$ cat src/rtl/seq_divider_param_pkg.sv
// ----------------------------------------------------------------------------
// seq_div_pkg
// Shared definitions for the sequential restoring divider:
//   - state_e     : controller states (IDLE / CALC / DONE)
//   - STATE_W     : width of the state encoding
//   - all_ones()  : all-ones pattern of a given width (unsigned saturation)
//   - sat_max_pos(): largest positive two's complement value of a given width
//   - sat_min_neg(): most negative two's complement value of a given width
// The helpers return 64-bit values so callers can size them with a cast.
// ----------------------------------------------------------------------------
package seq_div_pkg;

  localparam int STATE_W = 2;

  typedef enum logic [STATE_W-1:0] {
    ST_IDLE = 2'd0,
    ST_CALC = 2'd1,
    ST_DONE = 2'd2
  } state_e;

  function automatic logic [63:0] all_ones(input int unsigned w);
    if (w >= 64) begin
      return '1;
    end
    return (64'd1 << w) - 64'd1;
  endfunction

  function automatic logic [63:0] sat_max_pos(input int unsigned w);
    return (64'd1 << (w - 1)) - 64'd1;
  endfunction

  function automatic logic [63:0] sat_min_neg(input int unsigned w);
    return 64'd1 << (w - 1);
  endfunction

endpackage : seq_div_pkg

$ cat src/rtl/seq_divider_param_if.sv
// ----------------------------------------------------------------------------
// seq_divider_param_if
// Start/valid handshake and result bus of the sequential divider.
//   start      : request, sampled only while the divider is idle
//   a, b       : dividend / divisor (W bits)
//   busy       : divider iterating
//   valid      : one-cycle result strobe
//   dvz, ovf   : divide-by-zero / quotient overflow flags
//   q, r       : quotient / remainder (W bits)
// Modports: master = requester (drives start/a/b), slave = divider.
// ----------------------------------------------------------------------------
interface seq_divider_param_if #(
  parameter int W = 8
);

  logic         start;
  logic [W-1:0] a;
  logic [W-1:0] b;
  logic         busy;
  logic         valid;
  logic         dvz;
  logic         ovf;
  logic [W-1:0] q;
  logic [W-1:0] r;

  modport master (
    output start, a, b,
    input  busy, valid, dvz, ovf, q, r
  );

  modport slave (
    input  start, a, b,
    output busy, valid, dvz, ovf, q, r
  );

endinterface : seq_divider_param_if

$ cat src/rtl/seq_divider_param_step.sv
// ----------------------------------------------------------------------------
// seq_div_step
// One combinational restoring-division step.
//   p_i     : current partial remainder (W bits, always < b_i)
//   d_msb_i : dividend bit shifted into the remainder this step
//   b_i     : divisor (W bits, non-zero)
//   p_o     : next partial remainder
//   qbit_o  : quotient bit produced by this step
// The shifted remainder needs W+1 bits; because the incoming remainder is
// below the divisor, the restored result always fits back into W bits, so the
// subtraction can be done modulo 2^W once the full-width compare has decided.
// ----------------------------------------------------------------------------
module seq_div_step #(
  parameter int W = 8
) (
  input  logic [W-1:0] p_i,
  input  logic         d_msb_i,
  input  logic [W-1:0] b_i,
  output logic [W-1:0] p_o,
  output logic         qbit_o
);

  logic [W:0]   shifted;
  logic [W-1:0] sub_lo;

  assign shifted = {p_i, d_msb_i};
  assign sub_lo  = shifted[W-1:0] - b_i;
  assign qbit_o  = (shifted >= {1'b0, b_i});
  assign p_o     = qbit_o ? sub_lo : shifted[W-1:0];

endmodule : seq_div_step

$ cat src/rtl/seq_divider_param.sv
// ----------------------------------------------------------------------------
// seq_divider_param
// Multi-cycle restoring divider producing the fixed-point quotient
// Q = (A << F) / B and remainder R, one quotient bit per clock.
//   clk   : rising-edge clock
//   sclr  : synchronous active-high clear, overrides everything
//   bus   : seq_divider_param_if.slave (start/a/b in; busy/valid/dvz/ovf/q/r out)
// Timing: start accepted at edge E0 -> busy for N=W+F cycles -> valid for one
// cycle. b==0 skips straight to the result cycle with dvz set. A 1 in any
// quotient bit of weight >= W aborts early with ovf and a saturated q.
// Optional build macro SEQDIV_SIGNED_EN: operands are two's complement; the
// core divides magnitudes and the signs are applied when entering DONE
// (q sign = sign(a)^sign(b), r sign = sign(a), ovf saturates to the signed
// extreme). Without the macro the divider is unsigned only.
// ----------------------------------------------------------------------------
module seq_divider_param
  import seq_div_pkg::*;
#(
  parameter int W = 8,
  parameter int F = 4
) (
  input logic                clk,
  input logic                sclr,
  seq_divider_param_if.slave bus
);

  localparam int N  = W + F;
  localparam int CW = $clog2(N + 1);

  localparam logic [CW-1:0] LAST_CNT = CW'(N - 1);
  localparam logic [CW-1:0] F_CNT    = CW'(F);
  localparam logic [W-1:0]  Q_ONES   = W'(all_ones(W));
`ifdef SEQDIV_SIGNED_EN
  localparam logic [W-1:0]  Q_MAX_POS = W'(sat_max_pos(W));
  localparam logic [W-1:0]  Q_MIN_NEG = W'(sat_min_neg(W));
`endif

  state_e        state_q, state_d;
  logic [CW-1:0] cnt_q,   cnt_d;
  logic [N-1:0]  d_q,     d_d;
  logic [W-1:0]  p_q,     p_d;
  logic [W-1:0]  b_q,     b_d;
  logic [W-1:0]  q_q,     q_d;
  logic [W-1:0]  r_q,     r_d;
  logic          dvz_q,   dvz_d;
  logic          ovf_q,   ovf_d;
`ifdef SEQDIV_SIGNED_EN
  logic          qneg_q,  qneg_d;
  logic          rneg_q,  rneg_d;
`endif

  logic [W-1:0]  a_mag;
  logic [W-1:0]  b_mag;
  logic [W-1:0]  step_p;
  logic          step_qbit;
  logic [N-1:0]  d_shift;
  logic          int_phase;

  // Magnitudes fed to the unsigned core. For a = -2^(W-1) the negation wraps
  // to 2^(W-1), which is the correct magnitude when read as unsigned W bits.
`ifdef SEQDIV_SIGNED_EN
  assign a_mag = bus.a[W-1] ? (-bus.a) : bus.a;
  assign b_mag = bus.b[W-1] ? (-bus.b) : bus.b;
`else
  assign a_mag = bus.a;
  assign b_mag = bus.b;
`endif

  seq_div_step #(
    .W (W)
  ) u_step (
    .p_i     (p_q),
    .d_msb_i (d_q[N-1]),
    .b_i     (b_q),
    .p_o     (step_p),
    .qbit_o  (step_qbit)
  );

  // Dividend shifts left, quotient bits enter at the LSB.
  assign d_shift   = {d_q[N-2:0], step_qbit};
  // The first F iterations produce quotient bits of weight >= W.
  assign int_phase = (cnt_q < F_CNT);

  always_comb begin
    state_d = state_q;
    cnt_d   = cnt_q;
    d_d     = d_q;
    p_d     = p_q;
    b_d     = b_q;
    q_d     = q_q;
    r_d     = r_q;
    dvz_d   = dvz_q;
    ovf_d   = ovf_q;
`ifdef SEQDIV_SIGNED_EN
    qneg_d  = qneg_q;
    rneg_d  = rneg_q;
`endif

    unique case (state_q)
      ST_IDLE: begin
        if (bus.start) begin
          dvz_d = 1'b0;
          ovf_d = 1'b0;
          if (bus.b == '0) begin
            state_d = ST_DONE;
            dvz_d   = 1'b1;
            q_d     = Q_ONES;
            r_d     = '0;
          end else begin
            state_d = ST_CALC;
            cnt_d   = '0;
            d_d     = N'(a_mag) << F;
            p_d     = '0;
            b_d     = b_mag;
`ifdef SEQDIV_SIGNED_EN
            qneg_d  = bus.a[W-1] ^ bus.b[W-1];
            rneg_d  = bus.a[W-1];
`endif
          end
        end
      end

      ST_CALC: begin
        cnt_d = cnt_q + CW'(1);
        d_d   = d_shift;
        p_d   = step_p;
        if (int_phase && step_qbit) begin
          state_d = ST_DONE;
          ovf_d   = 1'b1;
          r_d     = '0;
`ifdef SEQDIV_SIGNED_EN
          q_d     = qneg_q ? Q_MIN_NEG : Q_MAX_POS;
`else
          q_d     = Q_ONES;
`endif
        end else if (cnt_q == LAST_CNT) begin
          state_d = ST_DONE;
`ifdef SEQDIV_SIGNED_EN
          // Magnitude may still exceed the signed range of the result.
          if (qneg_q) begin
            if (d_shift[W-1:0] > Q_MIN_NEG) begin
              ovf_d = 1'b1;
              q_d   = Q_MIN_NEG;
            end else begin
              q_d   = -d_shift[W-1:0];
            end
          end else begin
            if (d_shift[W-1:0] > Q_MAX_POS) begin
              ovf_d = 1'b1;
              q_d   = Q_MAX_POS;
            end else begin
              q_d   = d_shift[W-1:0];
            end
          end
          r_d = rneg_q ? (-step_p) : step_p;
`else
          q_d = d_shift[W-1:0];
          r_d = step_p;
`endif
        end
      end

      ST_DONE: begin
        state_d = ST_IDLE;
      end

      default: begin
        state_d = ST_IDLE;
      end
    endcase
  end

  always_ff @(posedge clk) begin
    if (sclr) begin
      state_q <= ST_IDLE;
      cnt_q   <= '0;
      d_q     <= '0;
      p_q     <= '0;
      b_q     <= '0;
      q_q     <= '0;
      r_q     <= '0;
      dvz_q   <= 1'b0;
      ovf_q   <= 1'b0;
`ifdef SEQDIV_SIGNED_EN
      qneg_q  <= 1'b0;
      rneg_q  <= 1'b0;
`endif
    end else begin
      state_q <= state_d;
      cnt_q   <= cnt_d;
      d_q     <= d_d;
      p_q     <= p_d;
      b_q     <= b_d;
      q_q     <= q_d;
      r_q     <= r_d;
      dvz_q   <= dvz_d;
      ovf_q   <= ovf_d;
`ifdef SEQDIV_SIGNED_EN
      qneg_q  <= qneg_d;
      rneg_q  <= rneg_d;
`endif
    end
  end

  // All outputs come straight from registers.
  assign bus.busy  = (state_q == ST_CALC);
  assign bus.valid = (state_q == ST_DONE);
  assign bus.dvz   = dvz_q;
  assign bus.ovf   = ovf_q;
  assign bus.q     = q_q;
  assign bus.r     = r_q;

endmodule : seq_divider_param

$ cat src/flat_wrapper.sv
// flat-port wrapper written by rule: the top's interface ports become plain ports
module seq_divider_param_flat import seq_div_pkg::*;
#(
  parameter int W = 8,
  parameter int F = 4
)
  (clk, sclr, bus_start, bus_a, bus_b, bus_busy, bus_valid, bus_dvz, bus_ovf, bus_q, bus_r);
  seq_divider_param_if #(.W(W)) bus_i ();
  input logic clk;
  input logic sclr;
  input wire logic [$bits(bus_i.start)-1:0] bus_start;
  input wire logic [$bits(bus_i.a)-1:0] bus_a;
  input wire logic [$bits(bus_i.b)-1:0] bus_b;
  output wire logic [$bits(bus_i.busy)-1:0] bus_busy;
  output wire logic [$bits(bus_i.valid)-1:0] bus_valid;
  output wire logic [$bits(bus_i.dvz)-1:0] bus_dvz;
  output wire logic [$bits(bus_i.ovf)-1:0] bus_ovf;
  output wire logic [$bits(bus_i.q)-1:0] bus_q;
  output wire logic [$bits(bus_i.r)-1:0] bus_r;
  assign bus_i.start = bus_start;
  assign bus_i.a = bus_a;
  assign bus_i.b = bus_b;
  assign bus_busy = bus_i.busy;
  assign bus_valid = bus_i.valid;
  assign bus_dvz = bus_i.dvz;
  assign bus_ovf = bus_i.ovf;
  assign bus_q = bus_i.q;
  assign bus_r = bus_i.r;
  seq_divider_param #(.W(W), .F(F)) u_core (.clk(clk), .sclr(sclr), .bus(bus_i));
endmodule
$ cat config.mk
export PLATFORM = ihp-sg13g2
export DESIGN_NAME = seq_divider_param_flat
export DESIGN_NICKNAME = d
export VERILOG_FILES = /design/src/rtl/seq_divider_param_pkg.sv /design/src/rtl/seq_divider_param_if.sv /design/src/rtl/seq_divider_param_step.sv /design/src/rtl/seq_divider_param.sv /design/src/flat_wrapper.sv
export SDC_FILE = /design/constraint.sdc
export NUM_CORES = 1
export LEC_CHECK = 0
export BUFFER_PORTS_ARGS = -buffer_cell sg13g2_buf_4
export CORE_MARGIN = 24
export CORE_UTILIZATION = 40
export CTS_BUF_LIST = sg13g2_buf_8
export DETAILED_ROUTE_END_ITERATION = 12
export MAX_ROUTING_LAYER = Metal4
export PLACE_DENSITY_LB_ADDON = 0.15
export SKIP_LAST_GASP = 1
export SLEW_MARGIN = 10
export SYNTH_ARGS = -nofsm -noshare
export SYNTH_HDL_FRONTEND = slang
export SYNTH_SLANG_ARGS = --single-unit
$ cat constraint.sdc
create_clock -name clk -period 1.7 [get_ports clk]
set_input_delay 0.255 -clock clk [delete_from_list [all_inputs] [get_ports clk]]
set_output_delay 0.255 -clock clk [all_outputs]
set_load 0.01 [all_outputs]
; Yosys cells after proc, flatten, opt, wreduce, memory -nomap -nowiden
; Cells that the tools add are included.
[classes]
n_addsub = 2
n_mul = 0
div_mod_pow = 0
n_lt_le_gt_ge = 2
n_eq_ne = 8
n_shift = 0
muxes = 29
bitwise_logic = 1
n_reduce_logical = 10
[op_table]
columns = operator, count
row1 = 8-bit two-way mux, 11
row2 = 8-bit case mux with 2 select lines, 3
row3 = 12-bit two-way mux, 2
row4 = 12-bit case mux with 2 select lines, 1
row5 = 9-bit by 8-bit >= comparator with 1-bit output, 1
row6 = 3-bit AND reduction, 3
row7 = 8-bit zero test, 1
row8 = 2-bit two-way mux, 4
row9 = 4-bit two-way mux, 2
row10 = 4-bit case mux with 2 select lines, 1
row11 = 8-bit subtractor, 1
row12 = 4-bit by 1-bit adder with 4-bit output (second input constant), 1
row13 = 4-bit == test (second input constant), 1
row14 = 4-bit by 3-bit less-than comparator with 1-bit output (second input constant), 1
row15 = 2-bit by 1-bit inequality test with 1-bit output (second input constant), 2
row16 = 2-bit inequality test (second input constant), 2
row17 = 2-bit case mux with 2 select lines, 1
row18 = 2-bit AND reduction, 2
row19 = 4-bit AND reduction, 1
row20 = 1-bit two-way mux, 3
row21 = 3-bit by 1-bit inequality test with 1-bit output (second input constant), 1
row22 = 2-bit by 1-bit == test with 1-bit output (second input constant), 1
row23 = 2-bit == test (second input constant), 1
row24 = 2-bit zero test, 1
row25 = other kinds (4), 4
[word_totals]
register_bits = 52
latchBits = 0
ramBits = 0
romBits = 0
inputBits = 19
output_inout_bits = 20
wordCells = 61
mem_count = 0

; Logic depth before layout (Yosys ltp)
; Gate-level depths: netlist of run 1.
[depth]
depth_word = 5
mapped_depth = 11
ltp_nobuf = 8

; Hierarchy
; Synthesis of run 1 repeated with hierarchy kept, for this count alone.
[unflattened]
cells_unflattened = 312
area_unflattened_um2 = 5019.7
[modules_own_cells]
columns = mod, instances, cells_per_inst, area_per_inst_um2, seq_area_each_um2
row1 = seq_divider_param, 1, 235, 4230.4, 2547.4
row2 = seq_div_step, 1, 77, 789.2, 0.0

; Worst setup path before layout of run 1
; No wires, ideal clock.
[synth_timing]
path_type = register to register
start = register u_core.p_q[0]
end = register u_core.r_q[3] (netlist: u_core.bus.r[3])
setup_time_ps = 126
arrival_time_ps = 1619
required_time_ps = 1574
slack_ps = -45
stages_incl_launch_ff = 11
path_buffers = 2
period_less_slack_ps = 1745
cell_sequence = dfrbpq_1 nand2b_1 a221oi_1 o21ai_1 a221oi_1 a22oi_1 buf_4 or2_1 buf_4 a221oi_1 a21oi_1
[synth_via]
elab_chain_len = 5
word_cells_on_any_way = 9
cone_classes = 1 x add/sub / 1 x order compare / 1 x eq/ne / 4 x mux / 2 x reduce/logical
[synth_rtl]
columns = element, line_no
row1 = "start, declared", seq_divider_param.sv:41  ; logic [W-1:0] p_q, p_d;
row2 = "start signal, assigned", seq_divider_param.sv:192  ; p_q <= p_d;
row3 = 8-bit subtractor or 9-bit by 8-bit >= comparator with 1-bit output (tied branches), "seq_divider_param_step.sv:27, seq_divider_param_step.sv:28"
row4 = 8-bit two-way mux, seq_divider_param_step.sv:29  ; assign p_o = qbit_o ? sub_lo : shifted[W-1:0];
row5 = 8-bit two-way mux, seq_divider_param.sv:136  ; end else if (cnt_q == LAST_CNT) begin
row6 = 8-bit two-way mux, seq_divider_param.sv:127  ; if (int_phase && step_qbit) begin
row7 = 8-bit case mux with 2 select lines, seq_divider_param.sv:99  ; unique case (state_q)
row8 = "end signal, assigned", seq_divider_param.sv:195  ; r_q <= r_d;
row9 = "end, declared", seq_divider_param.sv:44  ; logic [W-1:0] r_q, r_d;
; Parallel ways exist; a longest one is shown, timed or not. The select of a mux whose other input is x is not followed.
; A chain may end at the register's enable or synchronous reset.

; Worst setup path in the final report of run 1
[layout_timing]
start = register u_core.b_q[0]
end = register u_core.r_q[0] (netlist: u_core.bus.r[0])
[layout_via]
elab_chain_len = 5
word_cells_on_any_way = 9
cone_classes = 1 x add/sub / 1 x order compare / 1 x eq/ne / 4 x mux / 2 x reduce/logical
[layout_rtl]
columns = element, line_no
row1 = "start, declared", seq_divider_param.sv:42  ; logic [W-1:0] b_q, b_d;
row2 = "start signal, assigned", seq_divider_param.sv:179  ; b_q <= '0;
row3 = "start signal, assigned", seq_divider_param.sv:193  ; b_q <= b_d;
row4 = 8-bit subtractor or 9-bit by 8-bit >= comparator with 1-bit output (tied branches), "seq_divider_param_step.sv:27, seq_divider_param_step.sv:28"
row5 = 8-bit two-way mux, seq_divider_param_step.sv:29
row6 = 8-bit two-way mux, seq_divider_param.sv:136
row7 = 8-bit two-way mux, seq_divider_param.sv:127
row8 = 8-bit case mux with 2 select lines, seq_divider_param.sv:99
; Parallel ways exist; a longest one is shown, timed or not. The select of a mux whose other input is x is not followed.

==> results of run 1 <==
-- cell type report --
cell class              instances  share of cell area [%]
multi-input cells             267                    37.6
flip-flops and latches         52                    37.1
repair buffers                 84                    13.9
tie cells                      52                    5.48
clock buffers                   9                    3.08
inverters                      28                    2.24
clock inverters                 7                   0.553
-- what timing repair did --
item / in CTS / in global routing
resized for setup: 0 / 13
setup buffers: 0 / 8
hold buffers: 0 / 0
setup endpoints to repair: 0 / 26
-- Yosys cell counts --
library cell   n  area [um^2]
nor2_1        31          225
xnor2_1        8          116
nor3_2         1         16.3
o21ai_1       24          218
tiehi          1         7.26
nand2b_1      15          136
a22oi_1        5         54.2
a21o_1         2         25.4
and3_1         9          114
and2_1         1         9.07
nor2b_2        1         12.7
nand3b_1       1         12.7
nor2b_1        8         72.6
nand4_1        1         10.9
nor4_1         8         87.1
inv_1         28          152
a21oi_1       47          426
a21oi_2        1         14.5
xor2_1         1         14.5
nand2_1       53          385
buf_2          2         18.1
a221oi_1      21          305
nand3_1       10         90.7
nor3_1        12          109
buf_4          2         29.0
or2_1          4         36.3
or3_1          3         38.1
buf_1         15          109
dfrbpq_1      52         2550
-- logic make-up after synthesis --
group           after synthesis  share of synthesized area (%)
compound gates              100                           19.3
xor+xnor                      9                           2.42
buf+inv                      47                           5.72
flops                        52                           47.2
other cells                   1                          0.135
simple gates                158                           25.1
-- layer usage --
metal,up-vias,track usage [%],wire (um)
Metal3,60,9.30,5020
Metal5,-,-,0
Metal4,0,0,323
Metal2,1240,13.4,5540
Metal1,1516,-,-
-- state kept, by name, indices dropped and copies added, names as in the netlist --
signal,flops
u_core.d_q,12
u_core.b_q,8
u_core.bus.q,8
u_core.bus.r,8
u_core.p_q,8
u_core.cnt_q,4
u_core.state_q,2
u_core.bus.dvz,1
u_core.bus.ovf,1
-- through the flow --
stage,setup slack (ns),power (uW),setup TNS (ns)
global route,-0.0384,3220,-0.321
floorplan,0.00154,2140,0
finish,0.0615,3080,0
detailed placement,0.0249,2340,0
CTS,0.0100,3070,0
global placement,0.0709,2330,0
-- worst max-delay path: stages, from the launching register on --
cell      delay, ns
dfrbpq_2       0.19
nor2b_2        0.09
a221oi_1       0.17
buf_2          0.15
nor4_2         0.04
a221oi_1       0.19
a22oi_1        0.19
buf_1          0.11
nor3_2         0.10
buf_8          0.11
a221oi_1       0.07
a21oi_1        0.09
-- worst min-delay path by stage --
stage	startpoint	to	slack, ns	depth (start not counted)
floorplan	u_core.d_q[7]	u_core.d_q[7]	0.28	2
global placement	u_core.bus.r[6]	u_core.bus.r[6]	0.29	2
global route	sclr	u_core.bus.q[0]	0.21	2
CTS	sclr	u_core.bus.q[0]	0.21	2
detailed placement	u_core.bus.q[0]	u_core.bus.q[0]	0.30	2
finish	sclr	u_core.bus.q[0]	0.22	2
-- power by group --
part           switching, uW  internal (uW)  total, uW
sequential              38.1           1760       1800
combinational            313            243        557
clock                    317            403        720
total                    669           2410       3080
==> impl_metrics.json, run 1 <==
{
  "p_leak_uw": 0.418,
  "dieHeight_um": 164,
  "grtUsageTotal_pct": 7.71,
  "hold_violations": 0,
  "antenna_found_initial": 0,
  "ios": 39,
  "vias": 2816,
  "skew_ns": 0.00506,
  "drcViolationCount": 0,
  "fillCellCount": 775,
  "io_buffer_count": 38,
  "ir_drop_v": 0.00628,
  "crit_start": "u_core.b_q[0]",
  "reg2reg_depth": 11,
  "finalNetCount": 513,
  "start_util_pct": 41.1,
  "crit_type": "reg2reg",
  "startpoint_type": "flip-flop",
  "ant_nets": 0,
  "wl_per_cell_um": 21.8,
  "die_w_um": 164,
  "grt_max_degree": 9,
  "final_area_mm2": 0.00689,
  "cts_root_buf": "buf_8",
  "cts_inserted_buffers": 9,
  "gp_congestion": 0.589,
  "fin_crit_ns": 1.64,
  "syn_avg_cell_area_um2": 14.7,
  "wl_um": 10900,
  "timing.rr.start": "u_core.b_q[0]",
  "num_rows": 30,
  "core_mm2": 0.0131,
  "dieArea_mm2": 0.0269,
  "synth_warnings": 1,
  "drtPass1Iterations": 4,
  "grt_pass1_vias": 2885,
  "seq_area_mm2": 0.00255,
  "worst_pin_slew_ns": 0.269,
  "final_max_slew_viol_count": 0,
  "fanout_violations": 0,
  "clock_path_buffers": 2,
  "p_per_area_mw_per_mm2": 447,
  "fin_util_pct": 52.5,
  "layout_common_cells": "nand2_1 (53), tiehi (52), dfrbpq_1 (48)",
  "clk_latency_ns": 0.18,
  "reg2reg_slack_ns": 0.06,
  "detailed_place_hpwl_um": 8500,
  "fin_cells": 499,
  "cp.required_ns": 1.75,
  "multiInputGateArea_mm2": 0.00259,
  "hp-class": "in2reg",
  "max_slew_margin_pct": 89.3,
  "dr.first_iter.drc_count": 151,
  "dpl-instance-area_mm2": 0.00649,
  "final_common_cell": "nand2_1",
  "syn2layout_area_growth_pct": 27.7,
  "dp_cells": 475,
  "arrival_ns": 1.68,
  "grt_pass1_wl_um": 17300,
  "drive_gt1_share_pct": 13.8,
  "clkSlewWorstSetupHoldPaths_ns": 0.03,
  "synth_area_mm2": 0.00539,
  "setup_violations": 0,
  "cp-end-kind": "flip-flop",
  "crit_path_end": "u_core.bus.r[0]",
  "fin_crit_sh_pct": 96.4,
  "cap_violations": 0,
  "max_freq_mhz": 610,
  "gr-total-overflow": 0,
  "ys_ff_latch": 52,
  "r2r_end": "u_core.bus.r[0]",
  "synthDistinctLibCells": 29,
  "n_antenna_cell": 0,
  "holdWs_ns": 0.220,
  "path_max_fanout": 6,
  "h-tree-depth": 3,
  "cts_tree": "built",
  "yosysSeqAreaShare_pct": 47.2,
  "cts.sinks": 52,
  "synth_cells": 367,
  "status": "complete, no violations",
  "n_tap_cell": 0,
  "viasPerCell": 5.64
}
(Power assumes the default switching activity.)
==> inputs of run 2 (changes only) <==
--- a/config.mk
+++ b/config.mk
@@ -12,6 +12,8 @@
 export DETAILED_ROUTE_END_ITERATION = 12
 export MAX_ROUTING_LAYER = Metal4
 export PLACE_DENSITY_LB_ADDON = 0.15
+export RECOVER_POWER = 25
+export SETUP_SLACK_MARGIN = 0.2
 export SKIP_LAST_GASP = 1
 export SLEW_MARGIN = 10
 export SYNTH_ARGS = -nofsm -noshare
==> run 2 against run 1 <==
Design area up 4.5%. Final cell count up 4.6%. Clock skew down 0.0023 ns. Routed wire length up 1.0%. Clock-buffer cell count unchanged. Sequential power about the same. Register-to-register slack better by 0.03 ns. Global-route usage up 0.26 points. First-iteration DRC count up 22%. Worst hold slack better by 0.0042 ns. Via count up 0.96%. Critical path type unchanged. Critical endpoint is now u_core.p_q[7]. Highest routed layer unchanged.
==> impl_metrics.json, run 2 (same netlist as run 1, synthesis figures left out) <==
{
  "max_freq_mhz": 621,
  "gr-total-overflow": 0,
  "viasPerCell": 5.45,
  "place_ws_ns": -0.0621,
  "largest_reg_flops": 12,
  "cts_inserted_buffers": 9,
  "dieArea_mm2": 0.0269,
  "holdWs_ns": 0.224,
  "drtPass1Iterations": 4,
  "p_total_uw": 3170,
  "hold_path.startpoint": "sclr",
  "hp-class": "in2reg",
  "antenna_found_initial": 0,
  "fin_util_pct": 54.8,
  "io_buffer_count": 38,
  "clkSlewWorstSetupHoldPaths_ns": 0.03,
  "p_per_area_mw_per_mm2": 441,
  "cap_violations": 0,
  "wl_um": 11000,
  "core_mm2": 0.0131,
  "worst_pin_slew_ns": 0.261,
  "vias": 2843,
  "hold_violations": 0,
  "r2r_end": "u_core.p_q[7]",
  "hold_path_end": "u_core.bus.r[6]",
  "grtUsageTotal_pct": 7.98,
  "finalNetCount": 536,
  "drcViolationCount": 0,
  "cts_root_buf": "buf_8",
  "fanout_violations": 0,
  "grt_pass1_wl_um": 17600,
  "regMostFlops": "u_core.d_q",
  "reg2reg_depth": 12,
  "path_max_fanout": 5,
  "cts_tree": "built",
  "status": "complete, no violations",
  "crit_type": "reg2reg",
  "cts.sinks": 52,
  "fin_crit_ns": 1.61,
  "ios": 39,
  "final_max_slew_viol_count": 0,
  "clk_latency_ns": 0.18,
  "final_common_cell": "buf_1",
  "startpoint_type": "flip-flop",
  "n_tap_cell": 0,
  "detailed_place_hpwl_um": 8460,
  "final_area_mm2": 0.00719,
  "grt_pass1_vias": 2906,
  "die_w_um": 164,
  "arrival_ns": 1.67,
  "layout_common_cells": "buf_1 (55), tiehi (52), nand2_1 (51)",
  "grt_max_degree": 9,
  "clock_path_buffers": 2,
  "cts_hold_buf": 0,
  "ir_drop_v": 0.00569,
  "dieHeight_um": 164,
  "n_antenna_cell": 0,
  "dr.first_iter.drc_count": 184,
  "drive_gt1_share_pct": 15.7,
  "start_util_pct": 41.1,
  "holdPathStages": 2,
  "setup_violations": 0,
  "ant_nets": 0,
  "max_slew_margin_pct": 89.6,
  "gp_congestion": 0.581,
  "syn2layout_area_growth_pct": 33.4,
  "dpl-instance-area_mm2": 0.00652,
  "skew_ns": 0.00278,
  "cp.required_ns": 1.76,
  "rsz0062_at_grt": "yes",
  "h-tree-depth": 3,
  "cp-end-kind": "flip-flop",
  "timing.rr.start": "u_core.b_q[1]",
  "fin_crit_sh_pct": 94.7,
  "wl_per_cell_um": 21.1,
  "num_rows": 30,
  "reg2reg_slack_ns": 0.09,
  "p_leak_uw": 0.406,
  "finalWorstSetupSlack_ns": 0.0908
}
## run 2: cell count changes in the layout (fill, tap and decap cells not counted), moves of 3 or more
cell / before / now
buf_1: 40 / 55
buf_8: 13 / 16
dlygate4sd2_1: 0 / 8
buf_2: 1 / 9
nor3_2: 4 / 8
nor3_1: 9 / 5
buf_4: 39 / 27
## run 2: repair_timing
action,4_1_cts,5_1_grt
gates resized for setup,17,22
pin swaps,30,25
setup buffers,21,7
cloned,0,0
setup endpoints to repair,28,29
## run 2: layer usage
metal	up-vias	track usage [%]	share of wire (%)	wire length, um
Metal3	48	9.04	44	4820
Metal4	0	0	2.8	311
Metal1	1564	-	-	-
Metal2	1231	14.6	53	5860
Metal5	-	-	0	0
## run 2: metrics by stage
stage / TNS (ns) / cells
2_1_floorplan: 0 / 418
3_3_place_gp: 0 / 478
3_5_place_dp: -0.245 / 478
4_1_cts: 0 / 515
5_1_grt: -0.396 / 522
6_report: 0 / 522
## run 2: power breakdown
group	switching, uW	internal [uW]	total (uW)
sequential	36.5	1760	1800
combinational	348	313	661
clock	308	402	710
total	692	2480	3170
## run 2: cell type report
class,instances,area [um^2]
Fill cell,754,5920
Multi-Input combinational cell,267,2660
Sequential cell,52,2550
Timing Repair Buffer,107,1200
Tie cell,52,377
Clock buffer,9,212
Inverter,28,154
Clock inverter,7,38.1
## run 2: worst max-delay path by stage
stage / end / startpoint
2_1_floorplan: u_core.bus.ovf / u_core.p_q[0]
3_3_place_gp: u_core.bus.r[2] / u_core.b_q[1]
3_5_place_dp: u_core.bus.r[4] / u_core.b_q[1]
4_1_cts: u_core.bus.r[4] / u_core.b_q[1]
5_1_grt: u_core.p_q[7] / u_core.b_q[1]
6_report: u_core.p_q[7] / u_core.b_q[1]
## run 2: worst max-delay path, stage by stage (launching register included)
cell and delay, ns:
dfrbpq_2 0.18, nand2b_1 0.09, a221oi_1 0.18, buf_2 0.15
nor4_2 0.04, a221oi_1 0.14, buf_1 0.13, buf_2 0.09
buf_8 0.07, and3_1 0.14, a221oi_1 0.06, o21ai_1 0.13
a21oi_1 0.08
==> inputs of run 3 (changes only) <==
--- a/config.mk
+++ b/config.mk
@@ -7,7 +7,7 @@
 export LEC_CHECK = 0
 export BUFFER_PORTS_ARGS = -buffer_cell sg13g2_buf_4
 export CORE_MARGIN = 24
-export CORE_UTILIZATION = 40
+export CORE_UTILIZATION = 45
 export CTS_BUF_LIST = sg13g2_buf_8
 export DETAILED_ROUTE_END_ITERATION = 12
 export MAX_ROUTING_LAYER = Metal4
==> run 3 against run 2 <==
Design area fell by 3.0%. Via count rose by 2.9%. Routed wire length fell by 0.45%. Clock skew rose by 0.0017 ns. Maximum frequency fell by 1.4%. Final cell count fell by 2.1%. Non-clock buffer count fell by 11. Largest power group unchanged. Highest routed layer unchanged.
==> impl_metrics.json, run 3 (same netlist as run 1, synthesis figures left out) <==
{
  "status": "complete, no violations",
  "dieArea_mm2": 0.0248,
  "grtUsageTotal_pct": 8.68,
  "clock_path_buffers": 2,
  "clkSlewWorstSetupHoldPaths_ns": 0.03,
  "fin_setup_tns_ns": 0,
  "core_mm2": 0.0116,
  "final_area_mm2": 0.00698,
  "ios": 39,
  "antenna_found_initial": 0,
  "dr.first_iter.drc_count": 229,
  "hp-class": "in2reg",
  "final_max_slew_viol_count": 0,
  "drtPass1Iterations": 5,
  "arrival_ns": 1.66,
  "crit_type": "reg2reg",
  "rsz0062_at_grt": "yes",
  "finalNetCount": 525,
  "setup_violations": 0,
  "start_util_pct": 46.6,
  "regMostFlops": "u_core.d_q",
  "cp.required_ns": 1.73,
  "fin_crit_ns": 1.63,
  "ant_nets": 0,
  "grt_pass1_vias": 2964,
  "fin_util_pct": 60.2,
  "syn2layout_area_growth_pct": 29.4,
  "startpoint_type": "flip-flop",
  "p_per_area_mw_per_mm2": 448,
  "max_freq_mhz": 613,
  "fanout_violations": 0,
  "grt_pass1_wl_um": 17800,
  "fin_crit_sh_pct": 96.0,
  "h-tree-depth": 3,
  "worst_pin_slew_ns": 0.260,
  "grt_max_degree": 9,
  "cts_root_buf": "buf_8",
  "layout_common_cells": "nand2_1 (52), tiehi (52), buf_1 (51)",
  "die_w_um": 157,
  "dieHeight_um": 157,
  "cp-end-kind": "flip-flop",
  "path_max_fanout": 6,
  "cts_tree": "built",
  "cap_violations": 0,
  "wl_per_cell_um": 21.4,
  "skew_ns": 0.00451,
  "hold_violations": 0,
  "clk_latency_ns": 0.18,
  "cts_hold_buf": 0,
  "detailed_place_hpwl_um": 8420,
  "largest_reg_flops": 12,
  "cts_inserted_buffers": 9,
  "p_total_uw": 3130,
  "vias": 2926,
  "p_leak_uw": 0.316,
  "gp_congestion": 0.618,
  "viasPerCell": 5.73,
  "max_slew_margin_pct": 89.6,
  "num_rows": 28,
  "dpl-instance-area_mm2": 0.00652,
  "ir_drop_v": 0.00530,
  "n_antenna_cell": 0,
  "wl_um": 10900,
  "drcViolationCount": 0,
  "cts.sinks": 52,
  "io_buffer_count": 38,
  "n_tap_cell": 0,
  "drive_gt1_share_pct": 13.9,
  "gr-total-overflow": 0
}
==> run 3: cell count changes in the layout (fill, tap and decap cells not counted), moves of 2 or more <==
cell           previous run  this run
dlygate4sd2_1             8         5
nand2b_2                  2         0
nand2b_1                 13        15
buf_8                    16        14
buf_4                    27        25
buf_1                    55        51
==> run 3: routing by layer <==
metal / vias up / track usage (%) / wire length (um)
Metal1: 1548 / - / -
Metal2: 1313 / 15.3 / 5570
Metal4: 0 / 0.0933 / 383
Metal3: 65 / 10.2 / 4980
Metal5: - / - / 0
==> run 3: final timing paths <==
kind | slack [ns] | cells past startpoint | end | from
max | 0.07 | 11 | u_core.bus.q[0] | u_core.b_q[1]
min reg2reg | 0.30 | 2 | u_core.bus.r[6] | u_core.bus.r[6]
max reg2reg | 0.07 | 11 | u_core.bus.q[0] | u_core.b_q[1]
min | 0.24 | 2 | u_core.bus.r[7] | sclr
==> run 3: critical path, stage by stage (launching register included) <==
cell	delay (ns)
dfrbpq_2	0.19
nand2b_1	0.08
buf_1	0.07
a21oi_1	0.08
a221oi_1	0.19
buf_2	0.14
o21ai_1	0.12
a221oi_1	0.23
nor2_1	0.08
buf_4	0.10
buf_1	0.07
a221oi_1	0.13
==> run 3: what timing repair did <==
item	CTS	global route
endpoints found under the setup margin	26	28
pin swaps	35	19
endpoints found under the hold margin	0	0
setup buffers	14	6
gates resized for setup	11	12
==> run 3: layout make-up <==
type | count | area [um^2]
inverter | 28 | 152
clock buffer | 9 | 212
timing repair buffer | 96 | 1010
tie | 52 | 377
clock inverter | 7 | 38.1
multi-input combinational | 267 | 2630
sequential | 52 | 2560
fill | 651 | 4610
==> run 3: power breakdown <==
part	internal (uW)	total (uW)	switching, uW
combinational	277	614	337
sequential	1760	1800	37.1
clock	402	715	312
total	2440	3130	686
==> run 3: through the flow <==
step                      hold slack [ns]  worst slack (ns)  instances
after floorplan                     0.284           0.00189        418
after global placement              0.290             0.113        475
after detailed placement            0.297            0.0307        475
after CTS                           0.226             0.169        505
after global routing                0.224           -0.0721        511
final                               0.238            0.0682        511
